--- src/rtl/ram_fifo_ctrl.sv ---
// rtl/ram_fifo_ctrl.sv - FIFO controller sequencing an external dual-port RAM behind a 2-entry show-ahead buffer
module ram_fifo_ctrl #(
  parameter int ADDR_WIDTH = 6,
  parameter int DATA_WIDTH = 4
) (
  input  logic                  clk,
  input  logic                  rst_n,
  input  logic                  in_valid,
  output logic                  in_ready,
  input  logic [DATA_WIDTH-1:0] in_data,
  output logic                  out_valid,
  input  logic                  out_ready,
  output logic [DATA_WIDTH-1:0] out_data,
  output logic                  ram_we,
  output logic [ADDR_WIDTH-1:0] ram_waddr,
  output logic [DATA_WIDTH-1:0] ram_din,
  output logic [ADDR_WIDTH-1:0] ram_raddr,
  input  logic [DATA_WIDTH-1:0] ram_dout,
  output logic [ADDR_WIDTH+1:0] count
);

  localparam int DEPTH = 2 ** ADDR_WIDTH;
  localparam logic [ADDR_WIDTH:0] MEM_FULL = (ADDR_WIDTH + 1)'(DEPTH);

  logic [ADDR_WIDTH-1:0] wptr;
  logic [ADDR_WIDTH-1:0] rptr;
  logic [ADDR_WIDTH:0]   mem_cnt;
  logic                  inflight;
  logic [DATA_WIDTH-1:0] buf_head;
  logic [DATA_WIDTH-1:0] buf_skid;
  logic [1:0]            buf_cnt;

  logic       push;
  logic       pop;
  logic       fetch;
  logic [2:0] occ_after_pop;
  logic [1:0] land_idx;

  // Handshakes and the fetch decision; in_ready looks only at registered state
  always_comb begin
    in_ready      = (mem_cnt != MEM_FULL);
    out_valid     = (buf_cnt != 2'd0);
    out_data      = buf_head;
    push          = in_valid & in_ready;
    pop           = out_valid & out_ready;
    // Buffer slots already claimed once this cycle's pop is taken into account
    occ_after_pop = {1'b0, buf_cnt} + {2'b00, inflight} - {2'b00, pop};
    // mem_cnt counts committed words only, so a word pushed this cycle is never fetched this cycle
    fetch         = (mem_cnt != '0) && (occ_after_pop < 3'd2);
    // Landing slot is the first free entry after the head has shifted on pop
    land_idx      = buf_cnt - {1'b0, pop};
    ram_we        = push;
    ram_waddr     = wptr;
    ram_din       = in_data;
    ram_raddr     = rptr;
    count         = (ADDR_WIDTH + 2)'(mem_cnt) + (ADDR_WIDTH + 2)'(inflight)
                  + (ADDR_WIDTH + 2)'(buf_cnt);
  end

  // Pointer, RAM occupancy and outstanding-fetch tracking
  always_ff @(posedge clk or negedge rst_n) begin
    if (!rst_n) begin
      wptr     <= '0;
      rptr     <= '0;
      mem_cnt  <= '0;
      inflight <= 1'b0;
    end else begin
      if (push) begin
        wptr <= wptr + ADDR_WIDTH'(1);
      end
      if (fetch) begin
        rptr <= rptr + ADDR_WIDTH'(1);
      end
      case ({push, fetch})
        2'b10:   mem_cnt <= mem_cnt + (ADDR_WIDTH + 1)'(1);
        2'b01:   mem_cnt <= mem_cnt - (ADDR_WIDTH + 1)'(1);
        default: mem_cnt <= mem_cnt;
      endcase
      inflight <= fetch;
    end
  end

  // Show-ahead buffer: shift skid to head on pop, then land the RAM word in the first free slot
  always_ff @(posedge clk or negedge rst_n) begin
    if (!rst_n) begin
      buf_head <= '0;
      buf_skid <= '0;
      buf_cnt  <= 2'd0;
    end else begin
      if (inflight && (land_idx == 2'd0)) begin
        buf_head <= ram_dout;
      end else if (pop) begin
        buf_head <= buf_skid;
      end
      if (inflight && (land_idx == 2'd1)) begin
        buf_skid <= ram_dout;
      end
      buf_cnt <= land_idx + {1'b0, inflight};
    end
  end

endmodule

--- config.mk ---
export PLATFORM = ihp-sg13g2
export DESIGN_NAME = ram_fifo_ctrl
export DESIGN_NICKNAME = d
export VERILOG_FILES = /design/src/rtl/ram_fifo_ctrl.sv
export SDC_FILE = /design/constraint.sdc
export NUM_CORES = 1
export LEC_CHECK = 0
export BUFFER_PORTS_ARGS = -buffer_cell sg13g2_buf_2
export CORE_MARGIN = 24
export CORE_UTILIZATION = 25
export DETAILED_ROUTE_END_ITERATION = 10
export PLACE_DENSITY_LB_ADDON = 0.2
export SETUP_SLACK_MARGIN = 0.3
export SLEW_MARGIN = 20
export SYNTH_ARGS = -nofsm -noshare
export SYNTH_HDL_FRONTEND = slang
export SYNTH_SLANG_ARGS = --single-unit
--- constraint.sdc ---
create_clock -name clk -period 1.2 [get_ports clk]
set_clock_uncertainty 0.15 [all_clocks]
set_input_delay 0.24 -clock clk [delete_from_list [all_inputs] [get_ports clk]]
set_output_delay 0.24 -clock clk [all_outputs]
set_load 0.05 [all_outputs]
Word-level counts from Yosys, hierarchy flattened. Cells that the tools add are included.

Word-level logic and storage cells: 35. Output and inout port bits: 31. Register bits after elaboration: 30. Bits of input ports: 12.

Mux-type cells: 3. Equality and inequality tests: 4. $add $sub $neg: 10. Reduce and logical (&&, ||, !) cells: 8. Magnitude comparators: 1. Bitwise operators: 2.

Operators with widths (count): 7-bit one-hot mux with 2 select lines (1); 6-bit by 1-bit adder with 6-bit output (second input constant) (2); 7-bit by 1-bit adder with 8-bit output (1); 8-bit by 2-bit adder with 8-bit output (1); 4-bit 2-to-1 mux (2); 7-bit by 1-bit adder with 7-bit output (second input constant) (1); 7-bit inequality test (second input constant) (1); 7-bit nonzero test (1); 7-bit by 1-bit subtractor with 7-bit output (second input constant) (1); 2-bit nonzero test (3); 2-bit by 1-bit equality test with 1-bit output (second input constant) (2); 2-bit by 1-bit adder with 3-bit output (1); 1-bit logical AND (3); 3-bit by 2-bit less-than comparator with 1-bit output (second input constant) (1); 3-bit by 1-bit subtractor with 3-bit output (1); 2-bit by 1-bit adder with 2-bit output (1); 1-bit bitwise AND (2); 2-bit equality test (second input constant) (1); 2-bit zero test (1); 2-bit by 1-bit subtractor with 2-bit output (1).

Longest topological paths before layout. Gate-level depths: netlist of run 1.

Word-level depth: 7. Mapped depth: 8. Depth with buffers taken out: 7.

Least setup slack after synthesis of run 1. No wires, ideal clock.

Kind: flip-flop to flip-flop. Start: register mem_cnt[2]. End: register wptr[5] (netlist: ram_waddr[5]). Arrival time: 1478 ps. Setup time: 131 ps. Data required time: 919 ps. Clock period less this slack: 1759 ps. Slack: -559 ps. Path buffers: 2. Stages on the path, launching flop included: 9. Cells stage by stage: dfrbpq_1 > buf_16 > nor4_2 > nand3_1 > and2_1 > buf_4 > and4_1 > nand3_1 > xnor2_1.

Word-level cells in the longest chain between the ends: 2.

Ends and longest elaborated chain: from (decl) (line 27) `logic [ADDR_WIDTH:0] mem_cnt;`; from (signal assigned) (line 75) `2'b10: mem_cnt <= mem_cnt + (ADDR_WIDTH + 1)'(1);`; from (signal assigned) (line 76) `2'b01: mem_cnt <= mem_cnt - (ADDR_WIDTH + 1)'(1);`; from (signal assigned) (line 77) `default: mem_cnt <= mem_cnt;`; 7-bit inequality test (line 41) `in_ready = (mem_cnt != MEM_FULL);`; via in_ready (line 9) `output logic in_ready,`; 1-bit bitwise AND (line 44) `push = in_valid & in_ready;`; via ram_we (line 14) `output logic ram_we,`; to (signal assigned) (line 69) `wptr <= wptr + ADDR_WIDTH'(1);`; to (decl) (line 25) `logic [ADDR_WIDTH-1:0] wptr;`.

The timed path passes the listed nets, and every way through them passes these cells. A chain may end at the register's enable or synchronous reset.

Final worst setup path of run 1.
Start: register inflight. End: output count[7].

Word-level cells in the longest chain between the ends: 2.

Ends and longest elaborated chain: from (decl) (line 28) `logic inflight;`; from (signal assigned) (line 79) `inflight <= fetch;`; 7-bit by 1-bit adder with 8-bit output (line 56) `count = (ADDR_WIDTH + 2)'(mem_cnt) + (ADDR_WIDTH + 2)'(inflight)`; 8-bit by 2-bit adder with 8-bit output (line 57) `+ (ADDR_WIDTH + 2)'(buf_cnt);`; to (decl) (line 19) `output logic [ADDR_WIDTH+1:0] count`.

No other way between the ends.

==> flow_summary.toml, run 1 <==
[power]
p_sw_share_pct = 35.2
intPower_w = 0.00472
power_density_mw_per_mm2 = 1520
p_comb_share_pct = 59.7
power_frac_seq_pct = 32.5
p_sw_w = 0.00256
total_power_w = 0.00728
p_clk_share_pct = 7.8
leakagePower_nw = 463
vdd_ir_drop_max_uv = 12500

[synthesis]
ys.flop_type = "dfrbpq_1"
yosys-top-cells-count = "dfrbpq_1, xnor2_1, mux2_1"
yosysSeqAreaShare_pct = 48.7
synth-xor-area-share_pct = 13.0
yosys.area.top_type = "dfrbpq_1"
synth_comb_area_leader = "simple AND/OR/NAND/NOR gates"
synth.area.top_cells = "dfrbpq_1, xnor2_1, mux2_1, xor2_1, nand2_1"
syn-num-nets = 172
ys_ff_latch = 30
syn_inst = 160
yosysTopAreaCellShare_pct = 48.7
synth-simple-area-share_pct = 16.3
syn_area_mm2 = 0.00302
synth.most_common_cell = "dfrbpq_1"
syn_area_per_cell_um2 = 18.9
ys_warn_count = 1
synthMuxAreaShare_pct = 9.07
synth-compound-area-share_pct = 7.03
synth.distinct_cells = 29

[sta]
finalSetupViolCount = 30
slew_viol_final = 0
hold_viol = 0
rsz0062_at_grt = "true"
fin_crit_ns = 1.69
relSlewSlack_pct = 91.0
min_period_over_period_pct = 140
finalWorstSetupSlack_ns = -0.486
fin_setup_tns_ns = -6.94
fmax_mhz = 593
worstMarginPinSlew_ns = 0.227
drv_fanout = 0

[job]
drv_cap = 0

[die]
rows = 28
ios = 43
die_x_um = 158
fp.dieH_um = 158
taps = 0
dieArea_mm2 = 0.0249
core_area_mm2 = 0.0116
initial_utilization_pct = 26.1

[clock_network]
cts-htree-levels = 3
cts_made_buffers = 9
cts_max_path_buffers = 2
cts_tree = "done"
clock_sinks = 30
insertion_delay_ns = 0.22
cts_root_buffer = "buf_4"
postCtsHoldBufs = 0
cts.clk_slew.worst_paths_ns = 0.04

[grt]
grt_pass1_vias = 1633
gr-total-overflow = 0
grt_max_degree = 9
track_usage_pct = 3.85
grt_antenna_before_repair = 0
grt_pass1_wl_um = 10400

[worst_setup_path]
max_stage_delay_ns = 0.19
crit_type = "reg2out"
cp.arrival_ns = 1.30
crit_fanout = 3
worst_setup_path_start_kind = "flip-flop"
cp-end-kind = "primary output"
crit_slowest_cell = "dfrbpq_2"
cpMostUsedCell = "o21ai_1"
cp_cell_sequence = "a21o_1 > o21ai_1 > o21ai_1 > and3_2 > nand3_1 > buf_1 > nor2_2 > buf_8"
worstPathRequired_ns = 0.81

[detailed_routing]
first_pass_iters = 4
wl_per_cell_um = 22.0
routed_wl_um = 6610
vias_per_cell = 4.91
drcViolationCount = 0
ant_nets = 0
routed-via-count = 1479
drt_first_iter_violations = 67

[placed_design]
dpl_cell_area_mm2 = 0.00369
place_ws_ns = -0.315
place_hpwl_um = 4800
gp_congestion = 0.484
portBuffers = 34

[min_path]
holdCritPathClass = "in2reg"

[finish]
antenna_cells = 0
synthToLayoutAreaGrowth_pct = 58.4
final.fill_count = 739
final_cell_area_mm2 = 0.00478
drive_gt1_share_pct = 40.2
fin_nets = 309
post-route-util_pct = 41.3

[status]
status = "complete, but fails checks"
violations = "setup timing"
[routing by layer]
metal,GRT usage (%),wire [um]
Metal2,9.69,3710
Metal3,6.08,2780
Metal4,0.0558,118
Metal5,0,0
[cell type report]
| type | count | area, um2 | area share (%) |
|---|---|---|---|
| inverters | 5 | 39.9 | 0.835 |
| clock inverters | 2 | 10.9 | 0.228 |
| multi-input cells | 114 | 1440 | 30.2 |
| repair buffers | 137 | 1620 | 33.9 |
| flip-flops and latches | 30 | 1510 | 31.5 |
| clock buffers | 13 | 160 | 3.34 |
[cell usage in the layout, fill, tap and decap left out, types with 9 or more instances in the layout]
| master | count |
|---|---|
| buf_1 | 77 |
| buf_2 | 27 |
| buf_4 | 12 |
| buf_8 | 34 |
| dfrbpq_1 | 9 |
| dfrbpq_2 | 21 |
| mux2_1 | 14 |
| nand2_2 | 10 |
| xnor2_1 | 18 |
| xor2_1 | 9 |
[final timing paths]
| check | start | slack [ns] | to | cells after the start |
|---|---|---|---|---|
| setup / recovery | inflight | -0.49 | count[7] | 8 |
| hold / removal | ram_dout[1] | 0.07 | buf_skid[1] | 2 |
| setup reg to reg | inflight | -0.29 | ram_raddr[4] | 10 |
| hold reg to reg | buf_skid[2] | 0.17 | buf_skid[2] | 1 |
| max in group asynchronous | rst_n | 0.49 | ram_waddr[5] | 2 |
| min in group asynchronous | rst_n | 0.11 | buf_cnt[0] | 1 |
[kinds of logic after synthesis]
logic type / after synthesis
multiplexers: 15
AO/OA/AOI/OAI: 19
AND/OR/NAND/NOR: 53
flip-flops: 30
XOR/XNOR: 27
buffers and inverters: 16
[registers in the layout, indices dropped and copies added (netlist names)]
signal and flops:
out_data 4, ram_raddr 6, buf_cnt 2, buf_skid 4, inflight 1, ram_waddr 6
mem_cnt 7
[critical path, delay by kind of cell, from the launching register on]
family | cells | cell delay, ns
flops | 1 | 0.19
compound gates | 3 | 0.32
buf+inv | 2 | 0.20
simple gates | 3 | 0.37
[power groups by stage]
stage | sequential [W] | combinational (W) | clock (W)
final | 0.00236 | 0.00435 | 0.000571
after global placement | 0.00233 | 0.00302 | 0
after floorplan | 0.00275 | 0.00179 | 0
after global routing | 0.00241 | 0.00466 | 0.000645
after detailed placement | 0.00233 | 0.00303 | 0
after CTS | 0.00236 | 0.00417 | 0.000595
[stage by stage]
step | std cells | hold WS (ns)
2_1_floorplan | 160 | 0.149
3_3_place_gp | 244 | 0.120
3_5_place_dp | 244 | 0.122
4_1_cts | 292 | 0.0510
5_1_grt | 301 | 0.0456
6_report | 301 | 0.0696
[repair_timing]
action	in CTS	in global routing
setup endpoints to repair	57	57
pin swaps	20	12
gates resized for setup	97	17
setup buffers	33	9
No activity file was read; power rests on OpenSTA's default activity.
==> inputs of run 2 (changes only) <==
--- a/config.mk
+++ b/config.mk
@@ -6,6 +6,8 @@
 export NUM_CORES = 1
 export LEC_CHECK = 0
 export BUFFER_PORTS_ARGS = -buffer_cell sg13g2_buf_2
+export CELL_PAD_IN_SITES_DETAIL_PLACEMENT = 1
+export CELL_PAD_IN_SITES_GLOBAL_PLACEMENT = 1
 export CORE_MARGIN = 24
 export CORE_UTILIZATION = 25
 export DETAILED_ROUTE_END_ITERATION = 10
==> constraint.sdc (replaced) <==
create_clock -name clk -period 1.73 [get_ports clk]
set_clock_uncertainty 0.15 [all_clocks]
set_input_delay 0.346 -clock clk [delete_from_list [all_inputs] [get_ports clk]]
set_output_delay 0.346 -clock clk [all_outputs]
set_load 0.05 [all_outputs]
==> flow_summary.toml, run 2 (same netlist as run 1, synthesis figures left out) <==
[die]
ios = 43
rows = 28
dieArea_mm2 = 0.0249
taps = 0
fp.dieH_um = 158
die_x_um = 158
core_area_mm2 = 0.0116
initial_utilization_pct = 26.1

[worst_setup_path]
cp.arrival_ns = 1.35
crit_start = "mem_cnt[0]"
reg2reg_setup_slack_ns = 0.27
cp_cell_sequence = "buf_2 > o21ai_1 > buf_1 > buf_1 > buf_1 > buf_1 > buf_1 > buf_1 > xnor2_1 > buf_8"
crit_slowest_cell = "dfrbpq_2"
cp-end-kind = "primary output"
cpMostUsedCell = "buf_1"
timing.rr.start = "inflight"
reg2reg_to = "mem_cnt[4]"
worst_setup_path_start_kind = "flip-flop"
max_stage_delay_ns = 0.19
crit_type = "reg2out"
path_buf_inv = 8
worstPathRequired_ns = 1.23
cp_top_family = "buffers and inverters"
rr_worst_depth = 9
crit_fanout = 3

[finish]
drive_gt1_share_pct = 31.0
post-route-util_pct = 34.2
largest_reg_flops = 7
antenna_cells = 0
layout_commonest_cell = "buf_1"
fin_nets = 255
final_cell_area_mm2 = 0.00396
layout_common_cells = "buf_1, buf_2, dfrbpq_1"
synthToLayoutAreaGrowth_pct = 31.2
top_register = "mem_cnt"

[detailed_routing]
wl_per_cell_um = 27.1
dr_wl_metal3_um = 3000
routed-via-count = 1369
metal4_length_um = 52
highest_layer = "Metal4"
vias_per_cell = 5.52
ant_nets = 0
first_pass_iters = 4
metal2_length_um = 3660
drcViolationCount = 0
drt_first_iter_violations = 80
routed_wl_um = 6710

[sta]
finalSetupViolCount = 6
fin_crit_ns = 1.85
hold_viol = 0
fmax_mhz = 542
relSlewSlack_pct = 90.1
finalWorstSetupSlack_ns = -0.116
drv_fanout = 0
min_period_over_period_pct = 107
slew_viol_final = 0
worstMarginPinSlew_ns = 0.249
rsz0062_at_grt = "true"

[grt]
grt_pass1_wl_um = 9990
gr-total-overflow = 0
grt_antenna_before_repair = 0
grt_max_degree = 9
grt_pass1_vias = 1508
track_usage_pct = 3.83

[status]
violations = "setup timing"
status = "complete, but fails checks"

[clock_network]
cts.clk_slew.worst_paths_ns = 0.04
cts_max_path_buffers = 2
cts_made_buffers = 9
cts_root_buffer = "buf_4"
insertion_delay_ns = 0.23
cts-htree-levels = 3
cts_tree = "done"
clock_sinks = 30
postCtsHoldBufs = 0

[min_path]
hold_start = "ram_waddr[5]"
holdPathStages = 1
min_to = "ram_waddr[5]"
holdCritPathClass = "reg2reg"

[placed_design]
place_hpwl_um = 4770
gp_congestion = 0.491
portBuffers = 34
dpl_cell_area_mm2 = 0.00330

[power]
power_density_mw_per_mm2 = 1140
leakagePower_nw = 481
intPower_w = 0.00279
p_sw_w = 0.00172
p_comb_share_pct = 54.4
p_sw_share_pct = 38.1
power_frac_seq_pct = 36.5
vdd_ir_drop_max_uv = 13400
p_clk_share_pct = 9.2

[job]
drv_cap = 0
-- run 2: final cells by class --
| type | instances | area, um2 |
|---|---|---|
| multi-input combinational | 114 | 1410 |
| timing repair buffer | 83 | 867 |
| inverter | 5 | 27.2 |
| fill | 835 | 7620 |
| clock inverter | 2 | 10.9 |
| clock buffer | 14 | 167 |
| sequential | 30 | 1480 |
-- run 2: power groups by stage --
stage               clock (W)  sequential [W]  combinational, W
CTS                  0.000431         0.00167           0.00229
global route         0.000472         0.00168           0.00261
finish               0.000413         0.00164           0.00245
detailed placement          0         0.00167           0.00187
global placement            0         0.00167           0.00187
floorplan                   0         0.00190           0.00121
-- run 2: routing by layer --
| metal | GRT usage (%) | up-vias |
|---|---|---|
| Metal4 | 0.0186 | 0 |
| Metal5 | 0 | - |
| Metal2 | 9.22 | 617 |
| Metal3 | 6.40 | 12 |
| Metal1 | - | 740 |
-- run 2: stage by stage --
stage | setup WS (ns) | power [W] | hold slack (ns) | std cells | TNS (ns)
2_1_floorplan | 0.00327 | 0.00311 | 0.149 | 160 | 0
3_3_place_gp | 0.134 | 0.00354 | 0.123 | 198 | 0
3_5_place_dp | 0.0974 | 0.00354 | 0.126 | 198 | 0
4_1_cts | -0.0666 | 0.00439 | 0.137 | 239 | -0.217
5_1_grt | -0.233 | 0.00477 | 0.140 | 248 | -1.30
6_report | -0.116 | 0.00450 | 0.130 | 248 | -0.523
-- run 2: timing repair --
action | CTS | global route
endpoints found under the setup margin | 20 | 25
pin swaps | 10 | 11
resized for setup | 32 | 17
setup buffers | 25 | 9
-- run 2: worst reg2reg max path, stage by stage, from the launching register on --
cell      delay, ns
dfrbpq_2       0.20
buf_1          0.08
buf_8          0.08
nand2b_2       0.11
a21oi_2        0.10
buf_2          0.10
o21ai_1        0.09
or2_1          0.12
a221oi_1       0.16
xor2_1         0.13
-- run 2: how the worst max path moves through the flow --
stage	slack (ns)	end	cells past startpoint
floorplan	0.003	count[6]	7
global placement	0.13	ram_raddr[5]	8
detailed placement	0.1	count[6]	7
CTS	-0.07	count[6]	7
global route	-0.23	count[1]	10
finish	-0.12	count[1]	10
==> inputs of run 3 (changes only) <==
--- a/config.mk
+++ b/config.mk
@@ -12,6 +12,7 @@
 export CORE_UTILIZATION = 25
 export DETAILED_ROUTE_END_ITERATION = 10
 export PLACE_DENSITY_LB_ADDON = 0.2
+export RECOVER_POWER = 25
 export SETUP_SLACK_MARGIN = 0.3
 export SLEW_MARGIN = 20
 export SYNTH_ARGS = -nofsm -noshare
==> flow_summary.toml, run 3 (same netlist as run 1, synthesis figures left out) <==
[detailed_routing]
metal2_length_um = 3690
first_pass_iters = 4
wl_per_cell_um = 27.1
ant_nets = 0
vias_per_cell = 5.53
drcViolationCount = 0
dr_wl_metal3_um = 3000
routed-via-count = 1371
routed_wl_um = 6720
metal4_length_um = 32
drt_first_iter_violations = 73

[sta]
rsz0062_at_grt = "true"
fin_crit_ns = 1.84
relSlewSlack_pct = 90.1
fmax_mhz = 543
hold_slack_ns = 0.130
min_period_over_period_pct = 107
hold_viol = 0
worstMarginPinSlew_ns = 0.249
finalWorstSetupSlack_ns = -0.113
slew_viol_final = 0
drv_fanout = 0
finalSetupViolCount = 6

[placed_design]
place_hpwl_um = 4770
place_ws_ns = 0.0974
gp_congestion = 0.491
portBuffers = 34

[power]
total_power_w = 0.00450
leakagePower_nw = 481
vdd_ir_drop_max_uv = 13400
power_density_mw_per_mm2 = 1140

[worst_setup_path]
max_stage_delay_ns = 0.19
path_buf_inv = 8
crit_slowest_cell = "dfrbpq_2"
worstPathRequired_ns = 1.23
timing.rr.start = "mem_cnt[0]"
crit_fanout = 3
cp_cell_sequence = "buf_2 > o21ai_1 > buf_1 > buf_1 > buf_1 > buf_1 > buf_1 > buf_1 > xnor2_1 > buf_8"
cpMostUsedCell = "buf_1"
cp.arrival_ns = 1.35
crit_type = "reg2out"
reg2reg_setup_slack_ns = 0.27
cp_top_family = "buffers and inverters"
rr_worst_depth = 12
worst_setup_path_start_kind = "flip-flop"
reg2reg_to = "ram_raddr[0]"
cp-end-kind = "primary output"

[finish]
drive_gt1_share_pct = 30.6
multi_input_area_mm2 = 0.00141
final.fill_count = 836
seq_area_mm2 = 0.00148
antenna_cells = 0
layout_commonest_cell = "buf_1"
synthToLayoutAreaGrowth_pct = 31.1
largest_reg_flops = 7
fin_nets = 255
layout_common_cells = "buf_1, buf_2, dfrbpq_1"
top_register = "mem_cnt"

[grt]
grt_max_degree = 9
track_usage_pct = 3.83
grt_antenna_before_repair = 0
gr-total-overflow = 0
grt_pass1_vias = 1508
grt_pass1_wl_um = 9990

[die]
ios = 43
rows = 28
initial_utilization_pct = 26.1
taps = 0
core_area_mm2 = 0.0116
dieArea_mm2 = 0.0249
fp.dieH_um = 158
die_x_um = 158

[clock_network]
cts_made_buffers = 9
cts_root_buffer = "buf_4"
cts_tree = "done"
insertion_delay_ns = 0.23
clock_sinks = 30
cts.clk_slew.worst_paths_ns = 0.04
cts_max_path_buffers = 2
cts-htree-levels = 3

[min_path]
hold_start = "ram_waddr[5]"
min_to = "ram_waddr[5]"
holdCritPathClass = "reg2reg"
holdPathStages = 1

[status]
status = "complete, but fails checks"
violations = "setup timing"

[job]
drv_cap = 0
==> run 3: cell count changes in the layout (fill, tap and decap cells not counted) <==
| cell | delta |
|---|---|
| buf_1 | +1 |
| buf_2 | -1 |
==> run 3: routing by layer <==
metal   up-vias  track usage, %  share of wire [%]
Metal3        8            6.40                 45
Metal4        0          0.0186               0.48
Metal2      623            9.22                 55
Metal5        -               0                  0
Metal1      740               -                  -
==> run 3: timing repair <==
| action | 4_1_cts | 5_1_grt |
|---|---|---|
| setup endpoints to repair | 20 | 25 |
| setup buffers | 25 | 9 |
| pin swaps | 10 | 11 |
| gates resized for setup | 32 | 17 |
| hold buffers | 0 | 0 |
| hold endpoints to repair | 0 | 0 |
==> run 3: per-stage QoR <==
step / instances / cell area [um2] / util, % / TNS [ns]
3_5_place_dp: 198 / 3300 / 28.5 / 0
2_1_floorplan: 160 / 3060 / - / 0
5_1_grt: 248 / 3960 / 34.2 / -1.30
4_1_cts: 239 / 3820 / 33.0 / -0.217
3_3_place_gp: 198 / 3300 / 28.5 / 0
6_report: 248 / 3960 / 34.2 / -0.522
==> run 3: worst max-delay path by stage <==
stage | startpoint | to | slack (ns) | cells past startpoint
final | mem_cnt[0] | count[1] | -0.11 | 10
after global routing | inflight | count[1] | -0.23 | 10
after CTS | inflight | count[6] | -0.07 | 7
after detailed placement | mem_cnt[0] | count[6] | 0.1 | 7
after global placement | out_ready | ram_raddr[5] | 0.13 | 8
after floorplan | inflight | count[6] | 0.003 | 7
==> run 3: layout make-up <==
type	instances	share of cell area [%]
flip-flops and latches	30	37.4
multi-input cells	114	35.6
repair buffers	83	21.9
clock buffers	14	4.22
inverters	5	0.687
clock inverters	2	0.275
==> run 3: where the power goes <==
part,total [W],internal [W],switching [W]
registers,0.00164,0.00145,0.000195
logic,0.00245,0.00111,0.00133
clock network,0.000414,0.000226,0.000187
